===== config.mk =====
export PLATFORM = asap7
export DESIGN_NAME = ghr_spec
export DESIGN_NICKNAME = d
export VERILOG_FILES = /design/src/rtl/ghr_pkg.sv /design/src/rtl/ghr_ckpt_fifo.sv /design/src/rtl/ghr_spec.sv
export SDC_FILE = /design/constraint.sdc
export NUM_CORES = 1
export LEC_CHECK = 0
export BUFFER_PORTS_ARGS = -buffer_cell BUFx2_ASAP7_75t_R
export CAP_MARGIN = 20
export CORE_AREA = 1 1 8.7 10.4
export CORNER = TC
export CTS_CLUSTER_DIAMETER = 50
export DETAILED_ROUTE_END_ITERATION = 10
export DIE_AREA = 0 0 9.7 11.4
export PLACE_DENSITY_LB_ADDON = 0.25
export SYNTH_ARGS = -nofsm -noshare
export SYNTH_HDL_FRONTEND = slang
export SYNTH_SLANG_ARGS = --single-unit
export TNS_END_PERCENT = 5

===== constraint.sdc =====
# times in ps, capacitances in fF
create_clock -name i_clk -period 440 [get_ports i_clk]
set_input_delay 44 -clock i_clk [delete_from_list [all_inputs] [get_ports i_clk]]
set_output_delay 44 -clock i_clk [all_outputs]
set_load 0.5 [all_outputs]

===== src/rtl/ghr_pkg.sv =====
// ghr_pkg: shared widths, history type and next-state selector for the speculative GHR
package ghr_pkg;
  localparam int GHR_W_DEF = 10;
  localparam int CKPT_DEPTH_DEF = 4;
  typedef logic [GHR_W_DEF-1:0] ghr_t;
  typedef enum logic [1:0] {GHR_HOLD, GHR_SHIFT, GHR_RESTORE} ghr_op_e;
endpackage


===== src/rtl/ghr_ckpt_fifo.sv =====
// ghr_ckpt_fifo: in-order snapshot queue with flush; power-of-two depth so pointers wrap naturally
module ghr_ckpt_fifo
  import ghr_pkg::*;
#(
  parameter int W = GHR_W_DEF,
  parameter int DEPTH = CKPT_DEPTH_DEF
) (
  input  logic                           i_clk,
  input  logic                           i_reset,
  input  logic                           push,
  input  logic                           pop,
  input  logic                           flush,
  input  logic [W-1:0]                   push_data,
  output logic [W-1:0]                   head_data,
  output logic [$clog2(DEPTH+1)-1:0]     count,
  output logic                           full
);
  localparam int PW = $clog2(DEPTH);
  localparam int CW = $clog2(DEPTH+1);
  logic [W-1:0]  mem_q [DEPTH];
  logic [PW-1:0] head_q, head_d, tail_q, tail_d;
  logic [CW-1:0] count_q, count_d;
  always_comb begin
    head_d  = flush ? '0 : pop ? head_q + PW'(1) : head_q;
    tail_d  = flush ? '0 : push ? tail_q + PW'(1) : tail_q;
    count_d = flush ? '0 : count_q + CW'(push) - CW'(pop);
  end
  always_ff @(posedge i_clk or negedge i_reset) begin
    if (!i_reset) begin
      head_q  <= '0;
      tail_q  <= '0;
      count_q <= '0;
    end else begin
      head_q  <= head_d;
      tail_q  <= tail_d;
      count_q <= count_d;
    end
  end
  // Snapshot storage needs no reset: entries are only read after being written.
  always_ff @(posedge i_clk) begin
    if (push) mem_q[tail_q] <= push_data;
  end
  assign head_data = mem_q[head_q];
  assign count     = count_q;
  assign full      = count_q == CW'(DEPTH);
endmodule


===== src/rtl/ghr_spec.sv =====
// ghr_spec: speculative global history with checkpoint recovery; GHR_COMMIT_EN adds o_ghr_commit
module ghr_spec
  import ghr_pkg::*;
#(
  parameter int GHR_W = GHR_W_DEF,
  parameter int CKPT_DEPTH = CKPT_DEPTH_DEF
) (
  input  logic                               i_clk,
  input  logic                               i_reset,
  input  logic                               i_pred_valid,
  input  logic                               i_pred_taken,
  output logic                               o_pred_ready,
  input  logic                               i_res_valid,
  input  logic                               i_res_taken,
  input  logic                               i_res_mispred,
  output logic [GHR_W-1:0]                   o_ghr,
  output logic [GHR_W-1:0]                   o_ghr_next,
  output logic [$clog2(CKPT_DEPTH+1)-1:0]    o_count
`ifdef GHR_COMMIT_EN
  ,
  output logic [GHR_W-1:0]                   o_ghr_commit
`endif
);
  logic [GHR_W-1:0] ghr_q, ghr_d, head_data;
  logic pred_fire, res_fire, mispred, full;
  ghr_op_e op;
  ghr_ckpt_fifo #(.W(GHR_W), .DEPTH(CKPT_DEPTH)) u_fifo (
    .i_clk     (i_clk),
    .i_reset   (i_reset),
    .push      (pred_fire),
    .pop       (res_fire & ~i_res_mispred),
    .flush     (mispred),
    .push_data (ghr_q),
    .head_data (head_data),
    .count     (o_count),
    .full      (full)
  );
  // A mispredict anywhere in the cycle makes the same-cycle fetch wrong-path.
  always_comb begin
    pred_fire = i_pred_valid & o_pred_ready & ~(i_res_valid & i_res_mispred);
    res_fire  = i_res_valid & (o_count != '0);
    mispred   = res_fire & i_res_mispred;
    op        = mispred ? GHR_RESTORE : pred_fire ? GHR_SHIFT : GHR_HOLD;
    ghr_d     = op == GHR_RESTORE ? {head_data[GHR_W-2:0], i_res_taken}
              : op == GHR_SHIFT   ? {ghr_q[GHR_W-2:0], i_pred_taken} : ghr_q;
  end
  always_ff @(posedge i_clk or negedge i_reset) begin
    if (!i_reset) ghr_q <= '0;
    else          ghr_q <= ghr_d;
  end
  assign o_pred_ready = ~full;
  assign o_ghr        = ghr_q;
  assign o_ghr_next   = ghr_d;
`ifdef GHR_COMMIT_EN
  logic [GHR_W-1:0] commit_q, commit_d;
  always_comb commit_d = res_fire ? {commit_q[GHR_W-2:0], i_res_taken} : commit_q;
  always_ff @(posedge i_clk or negedge i_reset) begin
    if (!i_reset) commit_q <= '0;
    else          commit_q <= commit_d;
  end
  assign o_ghr_commit = commit_q;
`endif
endmodule


Yosys cells after proc, flatten, opt, wreduce, memory -nomap -nowiden
Memory sizes are Yosys's and may differ from the RTL's.
Index checks and enable logic that the tools add are counted.
{"block": "totals", "regBits": 17, "ramBits": 40, "inputBits": 7, "output_inout_bits": 24, "wordCells": 35, "n_memories": 1}
{"block": "classes", "n_addsub": 4, "n_eq_ne": 3, "muxes": 11, "bitwise": 9, "n_reduce_logical": 3}
{"memory": "u_fifo.mem_q", "depth": 4, "width": 10, "rd": 1, "rd_clocked_by_memory_dff": 0, "wr": 1, "line_no": "ghr_ckpt_fifo.sv:20", "rtl": "logic [W-1:0] mem_q [DEPTH];"}
{"operator": "2-to-1 mux 10 bit", "count": 2}
{"operator": "2-to-1 mux 2 bit", "count": 5}
{"operator": "AND 1 bit", "count": 6}
{"operator": "adder 2 x 1 -> 2 bit, second input constant", "count": 2}
{"operator": "nonzero test 2 bit", "count": 2}
{"operator": "adder 3 x 1 -> 3 bit", "count": 1}
{"operator": "equality test 3 bit, second input constant", "count": 1}
{"operator": "2-to-1 mux 1 bit", "count": 3}
{"operator": "2-to-1 mux 3 bit", "count": 1}
{"operator": "NOT 1 bit", "count": 3}
{"operator": "nonzero test 3 bit", "count": 1}
{"operator": "subtractor 3 x 1 -> 3 bit", "count": 1}
{"operator": "equality test 2 x 1 -> 1 bit, second input constant", "count": 1}
{"operator": "equality test 2 bit, second input constant", "count": 1}

Depth between registers and ports, before layout
Gate-level depths: netlist of the first run.
{"block": "depth", "depth_word": 9, "depth_mapped": 9, "depth_no_buf": 8}

Modules after synthesis
Synthesis of the first run repeated with hierarchy kept, for this count alone.
{"block": "unflattened", "hier_cells": 340, "hier_area_um2": 46.262}
{"module": "ghr_ckpt_fifo", "instances": 1, "cells_each": 262, "area_each_um2": 33.913, "seq_area_each_um2": 14.318}
{"module": "ghr_spec", "instances": 1, "cells_each": 78, "area_each_um2": 12.349, "seq_area_each_um2": 3.791}

Least setup slack after synthesis of the first run
No wires, ideal clock.
{"block": "synth_path", "path_type": "reg2reg", "start": "reg u_fifo.count_q[1] (netlist: u_fifo.count[1])", "end": "reg u_fifo.count_q[2] (netlist: u_fifo.count[2])", "setup_time_ps": 23.1, "arrival_ps": 311.4, "setup_slack_ps": 105.5, "stages_incl_launch_ff": 9, "n_path_buf": 1, "cell_sequence": "DFFASRHQNx1 AND2x4 AOI221x1 BUFx6f OAI21x1 FAx1 XNOR2x2 XNOR2x2 NOR2x1"}
{"block": "synth_via", "elab_chain_len": 7, "word_cells_on_any_way": 11, "classes_between": "2 x add/sub; 1 x eq/ne; 1 x mux; 6 x bitwise; 1 x reduce/logical"}
{"element": "start: declaration", "line_no": "ghr_ckpt_fifo.sv:22", "rtl": "logic [CW-1:0] count_q, count_d;"}
{"element": "start signal: assignment", "line_no": "ghr_ckpt_fifo.sv:36", "rtl": "count_q <= count_d;"}
{"element": "equality test 3 bit", "line_no": "ghr_ckpt_fifo.sv:45", "rtl": "assign full = count_q == CW'(DEPTH);"}
{"element": "NOT 1 bit", "line_no": "ghr_spec.sv:51", "rtl": "assign o_pred_ready = ~full;"}
{"element": "AND 1 bit (2 in series)", "line_no": "ghr_spec.sv:40", "rtl": "pred_fire = i_pred_valid & o_pred_ready & ~(i_res_valid & i_res_mispred);"}
{"element": "adder 3 x 1 -> 3 bit", "line_no": "ghr_ckpt_fifo.sv:26", "rtl": "count_d = flush ? '0 : count_q + CW'(push) - CW'(pop);"}
{"element": "subtractor 3 x 1 -> 3 bit", "line_no": "ghr_ckpt_fifo.sv:26"}
{"element": "2-to-1 mux 3 bit *", "line_no": "ghr_ckpt_fifo.sv:26"}
{"element": "named net u_fifo.count_d[2]", "line_no": "ghr_ckpt_fifo.sv:22"}
Mark *: on every way through the listed nets, which the timed path passes. The rest lies on a longest branch.
A chain may end at the register's enable or synchronous reset.

Final worst setup path of the first run
{"block": "layout_path", "start": "reg u_fifo.count_q[2] (netlist: u_fifo.count[2])", "end": "out o_ghr_next[4]"}
{"block": "layout_via", "elab_chain_len": 9, "word_cells_on_any_way": 13, "classes_between": "3 x eq/ne; 4 x mux; 5 x bitwise; 1 x reduce/logical"}
{"element": "equality test 3 bit", "line_no": "ghr_ckpt_fifo.sv:45"}
{"element": "NOT 1 bit", "line_no": "ghr_spec.sv:51"}
{"element": "AND 1 bit (2 in series)", "line_no": "ghr_spec.sv:40"}
{"element": "2-to-1 mux 1 bit", "line_no": "ghr_spec.sv:43", "rtl": "op = mispred ? GHR_RESTORE : pred_fire ? GHR_SHIFT : GHR_HOLD;"}
{"element": "2-to-1 mux 2 bit *", "line_no": "ghr_spec.sv:43"}
{"element": "equality test 2 x 1 -> 1 bit", "line_no": "ghr_spec.sv:45", "rtl": ": op == GHR_SHIFT ? {ghr_q[GHR_W-2:0], i_pred_taken} : ghr_q;"}
{"element": "2-to-1 mux 10 bit", "line_no": "ghr_spec.sv:45"}
{"element": "2-to-1 mux 10 bit *", "line_no": "ghr_spec.sv:44", "rtl": "ghr_d = op == GHR_RESTORE ? {head_data[GHR_W-2:0], i_res_taken}"}
{"element": "end: declaration", "line_no": "ghr_spec.sv:17", "rtl": "output logic [GHR_W-1:0] o_ghr_next,"}
Every way passes the cells marked *; elsewhere a longest branch is shown, timed or not.

==> flow_summary.toml, run 1 <==
[outcome]
status = "complete, no violations"

[setup_path]
path_max_fanout = 21
cp-start-kind = "register"
cpPeakStageDelay_ps = 100
crit_chain = "AND3x2 > NOR2x1 > OA21x2 > AO21x2 > BUFx2"
slowest_stage = "DFFASRHQNx1"
arrival_ps = 381
required_ps = 396
path_class = "register to primary output"
rr_endpoint = "u_fifo.count[2]"
cp-end-kind = "primary output"
reg2reg_slack_ps = 102
r2r-start = "u_fifo.count[2]"
reg2reg_depth = 8

[detailed_routing]
wl_per_cell_um = 1.91
first_pass_iters = 4
top_layer_used = "M5"
drc_errors = 0
route.m3.wl_um = 405
ant_nets = 0
m4_length_um = 54
drt_iter0_drc = 77
routed_wl_um = 775
avgViaCountPerCell = 6.94
wl_m2_um = 299
vias = 2817

[cts]
cts_tree = "done"
clockBufferDepth = 2
post_cts_resized = 0
htree_num_levels = 2
clkTransAtPathRegs_ps = 48
worstSkewPairLatency_ps = 59
holdBufCountCts = 1
numCtsBuffers = 5
postCtsSetupBuffers = 0
numClockSinks = 53
cts_root_buf = "BUFx2"

[synth]
synth_ff_type = "DFFHQNx1"
synth_comb_area_leader = "compound AO/OA/AOI/OAI gates"
synth_area_leader_cell = "DFFHQNx1"
yosys.area.top_type_share_pct = 26.1
synth-compound-area-share_pct = 27.4
avgSynthCellArea_um2 = 0.135
yosysUniqueCellTypes = 31
synthAdderAreaFrac_pct = 0.508
synthArstFlopShare_pct = 32.1
ys_seq_elements = 53
ys.warnings.count = 1
synthTopCellsByCount = "AOI21x1, INVx1, DFFHQNx1"
syn_inst = 297
yosys.area_share.simple_pct = 19.1
synth_area_leaders = "DFFHQNx1, DFFASRHQNx1, AOI21x1, NAND2x1, OA211x2"
syn_area_um2 = 40.2
yosysMostFrequentCell = "AOI21x1"
synth-xor-area-share_pct = 0.799
ys_seq_area_share_pct = 42.2

[timing]
setup_viol = 0
period_share_pct = 96.5
whs_ps = 5.76
hold_violations = 0
skew_ps = 5.83
rsz0062_at_grt = "false"
fin_tns_setup_ps = 0
slew_headroom_pct = 38.9
fmax_mhz = 2360
final_max_slew_viol_count = 0
tightest_slew_ps = 196
final.min_clock_period_ps = 425

[layout]
num_antenna_cells = 0
drive_gt1_share_pct = 31.1
nets = 345
multiInputGateArea_um2 = 19.2
regArea_um2 = 16.9
fill_cells = 413
area_growth_pct = 10.8

[place]
routabilityCongestion = 0.541
hpwlAfterDp_um = 545
io_buffers = 30

[min_path]
min-delay-start = "i_pred_taken"
whs_endpoint = "o_ghr[0]"
hold_depth = 2
hp-class = "input pin to register"

[die]
initial_core_util_pct = 57.1
dieHeight_um = 11.4
dieArea_um2 = 111
die_w_um = 9.70
rows = 34
core-area_um2 = 70.4
ioPinCount = 31

[global_routing]
grt_pass1_vias = 2614
track_usage_pct = 8.61
gr-total-overflow = 0
grt_max_degree = 29
grt_pass1_wl_um = 1260

[power_and_ir_drop]
p_leak_uw = 0.0324
powerDensity_mw_per_mm2 = 17600
max-vdd-ir-drop_mv = 3.89

[run]
maxCapViolations = 0
[per-stage QoR]
stage	setup WS [ps]	util, %	cell area, um2	std cells	power [uW]
2_1_floorplan	106	-	40.9	313	644
3_3_place_gp	94.6	61.8	43.5	396	708
3_5_place_dp	92.0	61.8	43.5	396	710
4_1_cts	18.6	63.1	44.4	405	783
5_1_grt	5.83	63.2	44.5	406	810
6_report	15.4	63.2	44.5	406	783
[placed cells by master, fill, tap and decap left out, types with 17 or more instances in the layout]
| master | Yosys | final |
|---|---|---|
| AND4x1 | 18 | 18 |
| AOI21x1 | 38 | 38 |
| BUFx2 | 13 | 38 |
| DFFASRHQNx1 | 17 | 17 |
| DFFHQNx1 | 36 | 36 |
| INVx1 | 37 | 37 |
| NAND2x1 | 29 | 29 |
| OA211x2 | 20 | 20 |
| OA21x2 | 19 | 19 |
| TIEHIx1 | 1 | 17 |
[area by class of cell]
type	instances	share of cell area, %
Multi-Input combinational cell	182	43.1
Sequential cell	53	38.1
Timing Repair Buffer	40	6.81
Tap cell	68	4.45
Inverter	38	3.96
Clock buffer	8	1.90
Tie cell	17	1.67
[sequential cells by signal, summed over array words and instances, names as in the netlist]
signal and count:
u_fifo.mem_q 36, o_ghr 10, u_fifo.count 3, u_fifo.head_q 2, u_fifo.tail_q 2
[cells by family (layout without fill, tap and decap cells)]
family                   count (synthesis)  in the layout
other                                    1             17
AND/OR/NAND/NOR                         81             81
flip-flops                              53             53
buffers and inverters                   61             86
AO/OA/AOI/OAI                           98             98
adder cells (fa/ha/maj)                  1              1
XOR/XNOR                                 2              2
[worst max-delay path, delay by kind of cell, from the launching register on]
family | cells | cell delay (ps)
simple gates | 2 | 123
flops | 1 | 100
compound gates | 2 | 73
buf+inv | 1 | 19
[where the power goes]
part	internal [uW]	leakage, uW	total (uW)	switching, uW
Combinational	182	0.0202	365	183
Sequential	262	0.0112	340	77.3
Clock	32.9	0.00102	78.2	45.3
[routing by layer]
layer,global-route usage [%],vias to the layer above
M5,1.96,0
M6,0,0
M1,-,1083
M7,0,-
M2,19.4,1575
M4,2.33,19
M3,18.1,140
[worst max path at each step]
| stage | start | end | slack (ps) | cells after the start |
|---|---|---|---|---|
| 2_1_floorplan | u_fifo.count[1] | u_fifo.count[2] | 106 | 8 |
| 3_3_place_gp | u_fifo.count[2] | o_ghr_next[8] | 95 | 5 |
| 3_5_place_dp | u_fifo.count[2] | o_ghr_next[8] | 92 | 5 |
| 4_1_cts | u_fifo.count[2] | o_ghr_next[8] | 19 | 5 |
| 5_1_grt | u_fifo.count[2] | o_ghr_next[4] | 6 | 5 |
| 6_report | u_fifo.count[2] | o_ghr_next[4] | 15 | 5 |
No activity file was read; power rests on OpenSTA's default activity.
==> run 2: changes to the inputs <==
--- a/config.mk
+++ b/config.mk
@@ -7,11 +7,12 @@
 export LEC_CHECK = 0
 export BUFFER_PORTS_ARGS = -buffer_cell BUFx2_ASAP7_75t_R
 export CAP_MARGIN = 20
-export CORE_AREA = 1 1 8.7 10.4
+export CORE_AREA = 1 1 8.6 10.2
 export CORNER = TC
+export CTS_BUF_LIST = BUFx4_ASAP7_75t_R
 export CTS_CLUSTER_DIAMETER = 50
 export DETAILED_ROUTE_END_ITERATION = 10
-export DIE_AREA = 0 0 9.7 11.4
+export DIE_AREA = 0 0 9.6 11.2
 export PLACE_DENSITY_LB_ADDON = 0.25
 export SYNTH_ARGS = -nofsm -noshare
 export SYNTH_HDL_FRONTEND = slang
==> constraint.sdc (replaced) <==
# times in ps, capacitances in fF
create_clock -name i_clk -period 440 [get_ports i_clk]
set_input_delay 44 -clock i_clk [delete_from_list [all_inputs] [get_ports i_clk]]
set_output_delay 44 -clock i_clk [all_outputs]
set_load 5 [all_outputs]
==> run 2 against run 1 <==
  * Global-route usage rose by 1.0 points
  * Critical endpoint is now o_ghr_next[0]
  * First-iteration DRC count unchanged
  * Combinational power grew 20%
  * Sequential share of layout area stayed put
  * Register-to-register slack gained 6 ps
  * Critical path depth stayed put
  * Die area shrank 2.8%
  * Highest routed layer unchanged
  * Count of clock-buffer cells in the layout shrank 1
  * Setup slack better by 13 ps
==> flow_summary.toml, run 2 (synthesis results as in run 1) <==
[outcome]
status = "complete, no violations"

[timing]
final.min_clock_period_ps = 411
period_share_pct = 93.5
final_max_slew_viol_count = 0
setup_viol = 0
rsz0062_at_grt = "false"
hold_violations = 0
tightest_slew_ps = 121
skew_ps = 4.06
fin_tns_setup_ps = 0
fmax_mhz = 2430
slew_headroom_pct = 62.1

[place]
routabilityCongestion = 0.518
io_buffers = 30
dp.cells = 395
hpwlAfterDp_um = 551
place_area_um2 = 43.7

[die]
dieHeight_um = 11.2
initial_core_util_pct = 59.6
die_w_um = 9.60
ioPinCount = 31
core-area_um2 = 67.4
dieArea_um2 = 108
rows = 33

[layout]
num_antenna_cells = 0
final-instance-count-excl-fill = 404
final_common_cell = "AOI21x1"
area_growth_pct = 10.8
drive_gt1_share_pct = 31.1
fin_util_pct = 66.1
regMostFlops = "u_fifo.mem_q"
layout_common_cells = "AOI21x1, INVx1, DFFHQNx1, BUFx2, NAND2x1"
nets = 345
largest_register_ffs = 36
final_area_um2 = 44.5
fill_cells = 362

[global_routing]
grt_pass1_vias = 2669
track_usage_pct = 9.64
grt_pass1_wl_um = 1300
gr-total-overflow = 0
grt_max_degree = 40

[power_and_ir_drop]
max-vdd-ir-drop_mv = 4.43
p_total_uw = 845
p_leak_uw = 0.0326
powerDensity_mw_per_mm2 = 19000

[setup_path]
cp-end-kind = "primary output"
reg2reg_depth = 8
required_ps = 396
arrival_ps = 367
path_max_fanout = 17
cp-start-kind = "register"
path_class = "register to primary output"

[detailed_routing]
first_pass_iters = 2
drc_errors = 0
wl_per_cell_um = 1.96
avgViaCountPerCell = 7.11
routed_wl_um = 792
vias = 2873
ant_nets = 0
drt_iter0_drc = 77

[min_path]
hp-class = "input pin to async pin"

[cts]
numCtsBuffers = 5
cts_root_buf = "BUFx4"
clockBufferDepth = 2
cts_tree = "done"
post_cts_resized = 0
htree_num_levels = 2
numClockSinks = 53
worstSkewPairLatency_ps = 59
clkTransAtPathRegs_ps = 29

[run]
maxCapViolations = 0
run 2: cell types whose count changed in the layout (fill, tap and decap cells not counted):
cell / before / now
BUFx2: 38 / 31
BUFx3: 8 / 7
BUFx6f: 0 / 2
BUFx4: 0 / 7
BUFx10: 2 / 0
INVx2: 0 / 1
run 2: worst max-delay path: stages (launching register included):
cell         delay [ps]
DFFASRHQNx1          89
AND2x4               36
AO221x2              61
OA211x2              54
AO221x1              34
BUFx2                30
run 2: report_power, final:
part	total (uW)	switching (uW)	leakage, uW	internal [uW]
clock	72.7	43.4	0.000887	29.3
combinational	439	254	0.0205	185
sequential	334	70.8	0.0112	263
run 2: what timing repair did:
action	in CTS	in global routing
setup buffers	0	0
hold endpoints to repair	17	0
hold buffers	1	0
run 2: area by class of cell:
cell class              count  area, um2  area share, %
inverters                  38       1.76           3.96
flip-flops and latches     53       16.9           38.1
tie cells                  17      0.744           1.67
well taps                  66       1.92           4.32
clock inverters             1     0.0583          0.131
repair buffers             40       3.16           7.11
multi-input cells         182       19.2           43.1
clock buffers               7      0.714           1.60
run 2: through the flow:
stage	setup WS [ps]	hold slack [ps]
finish	28.6	6.34
global route	18.2	5.89
CTS	30.5	7.20
detailed placement	99.0	53.4
global placement	103	52.7
floorplan	101	22.8
run 2: layer usage:
| layer | vias up | global-route usage [%] | wire length (um) |
|---|---|---|---|
| M7 | - | 0 | 0 |
| M6 | 0 | 0 | 0 |
| M5 | 0 | 2.15 | 14 |
| M4 | 18 | 2.78 | 80 |
| M3 | 181 | 20.3 | 413 |
| M2 | 1591 | 21.6 | 284 |
| M1 | 1083 | - | - |
run 2: worst paths after layout:
check / start / end / slack, ps
worst max register to register: u_fifo.count[0] / u_fifo.count[2] / 108
max in group asynchronous: i_reset / o_ghr[1] / 410
worst min-delay path: i_reset / o_ghr[3] / 6
worst max-delay path: u_fifo.count[0] / o_ghr_next[0] / 29
worst min register to register: u_fifo.mem_q[1][5] / u_fifo.mem_q[1][5] / 53
min in group i_clk: i_pred_taken / o_ghr[0] / 8
==> run 3: changes to the inputs <==
--- a/config.mk
+++ b/config.mk
@@ -5,14 +5,14 @@
 export SDC_FILE = /design/constraint.sdc
 export NUM_CORES = 1
 export LEC_CHECK = 0
-export BUFFER_PORTS_ARGS = -buffer_cell BUFx2_ASAP7_75t_R
 export CAP_MARGIN = 20
-export CORE_AREA = 1 1 8.6 10.2
+export CORE_AREA = 1 1 8.3 10
 export CORNER = TC
 export CTS_BUF_LIST = BUFx4_ASAP7_75t_R
 export CTS_CLUSTER_DIAMETER = 50
 export DETAILED_ROUTE_END_ITERATION = 10
-export DIE_AREA = 0 0 9.6 11.2
+export DIE_AREA = 0 0 9.3 11
+export DONT_BUFFER_PORTS = 1
 export PLACE_DENSITY_LB_ADDON = 0.25
 export SYNTH_ARGS = -nofsm -noshare
 export SYNTH_HDL_FRONTEND = slang
==> run 3 against run 2 <==
  * Largest cell class unchanged
  * Critical endpoint unchanged
  * Utilization down 1.1 points
  * Final area is 5.8% lower
  * Count of clock-buffer cells in the layout is 2 lower
  * Critical path type unchanged
  * Sequential power about the same
  * Highest routed layer unchanged
==> flow_summary.toml, run 3 (synthesis results as in run 1) <==
[global_routing]
grt_max_degree = 40
gr-total-overflow = 0
grt_pass1_wl_um = 1190
grt_pass1_vias = 2408
track_usage_pct = 9.05

[timing]
final_max_slew_viol_count = 0
setup_viol = 0
fin_tns_setup_ps = 0
hold_violations = 0
slew_headroom_pct = 37.9
rsz0062_at_grt = "false"
tightest_slew_ps = 199
skew_ps = 4.72
fmax_mhz = 2380
period_share_pct = 95.5
final.min_clock_period_ps = 420

[setup_path]
reg2reg_depth = 8
cp-start-kind = "register"
path_class = "register to primary output"
path_max_fanout = 24
required_ps = 396
arrival_ps = 376
cp-end-kind = "primary output"

[cts]
numCtsBuffers = 5
worstSkewPairLatency_ps = 59
htree_num_levels = 2
cts_root_buf = "BUFx4"
clockBufferDepth = 2
clkTransAtPathRegs_ps = 27
numClockSinks = 53
post_cts_resized = 0
cts_tree = "done"
postCtsSetupBuffers = 0

[die]
dieHeight_um = 11
die_w_um = 9.30
ioPinCount = 31
initial_core_util_pct = 62.3
core-area_um2 = 64.5
dieArea_um2 = 102
rows = 33

[layout]
largest_register_ffs = 36
regMostFlops = "u_fifo.mem_q"
final_common_cell = "AOI21x1"
num_antenna_cells = 0
fill_cells = 356
area_growth_pct = 4.36
final-instance-count-excl-fill = 372
nets = 313
drive_gt1_share_pct = 23.9
layout_common_cells = "AOI21x1, INVx1, DFFHQNx1, NAND2x1, OA211x2"

[run]
maxCapViolations = 0

[detailed_routing]
drt_iter0_drc = 28
routed_wl_um = 735
drc_errors = 0
avgViaCountPerCell = 7.23
ant_nets = 0
vias = 2688
first_pass_iters = 3
wl_per_cell_um = 1.98

[min_path]
hold_depth = 2
hp-class = "input pin to register"

[place]
dp.cells = 361
io_buffers = 0
hpwlAfterDp_um = 498
routabilityCongestion = 0.540

[outcome]
status = "complete, no violations"

[power_and_ir_drop]
max-vdd-ir-drop_mv = 3.26
p_leak_uw = 0.0297
powerDensity_mw_per_mm2 = 19000
==> run 3: per-layer routing <==
metal | wire (um) | track usage [%] | share of wire (%)
M6 | 0 | 0 | 0
M5 | 23 | 1.92 | 3.1
M3 | 364 | 17.9 | 50
M4 | 82 | 3.38 | 11
M7 | 0 | 0 | 0
M2 | 265 | 21.1 | 36
==> run 3: repair_timing <==
action / 4_1_cts / 5_1_grt
setup endpoints to repair: 0 / 0
hold buffers: 3 / 0
endpoints found under the hold margin: 18 / 0
==> run 3: area by class of cell <==
class	instances	area, um2	area share [%]
Tap cell	66	1.92	4.59
Inverter	38	1.76	4.21
Clock buffer	5	0.510	1.22
Sequential cell	53	16.9	40.4
Multi-Input combinational cell	182	19.2	45.8
Timing Repair Buffer	8	0.656	1.57
Clock inverter	3	0.175	0.417
Tie cell	17	0.744	1.77
==> run 3: path summary, 6_finish.rpt <==
| path | from | end | slack, ps |
|---|---|---|---|
| min in group asynchronous | i_reset | o_ghr[9] | 7 |
| hold / removal | i_res_valid | u_fifo.count[1] | 4 |
| max in group asynchronous | i_reset | o_ghr[8] | 411 |
| hold reg to reg | u_fifo.mem_q[1][8] | u_fifo.mem_q[1][8] | 52 |
| setup reg to reg | u_fifo.count[2] | u_fifo.count[2] | 100 |
| setup / recovery | u_fifo.count[0] | o_ghr_next[0] | 20 |
==> run 3: worst max-delay path, cell delays in order, from the launching register on <==
cell         delay, ps
DFFASRHQNx1         88
AND2x4              36
AO221x2             71
OA211x2             64
AO221x1             52
==> run 3: through the flow <==
| step | utilization (%) | instance area [um2] | hold WS (ps) | power (uW) | setup WS [ps] |
|---|---|---|---|---|---|
| 2_1_floorplan | - | 40.9 | 22.8 | 709 | 101 |
| 5_1_grt | 65.0 | 41.9 | 2.64 | 824 | 9.30 |
| 6_report | 65.0 | 41.9 | 3.66 | 796 | 19.9 |
| 3_3_place_gp | 63.6 | 41.0 | 23.2 | 730 | 92.6 |
| 3_5_place_dp | 63.6 | 41.0 | 23.2 | 733 | 91.9 |
| 4_1_cts | 65.0 | 41.9 | 4.23 | 797 | 24.5 |
==> run 3: power by group <==
part           internal [uW]  switching [uW]  total, uW  leakage, uW
Sequential               263            73.7        337       0.0112
Clock                   22.6            45.0       67.5     0.000750
Combinational            152             239        392       0.0178
Total                    438             358        796       0.0297
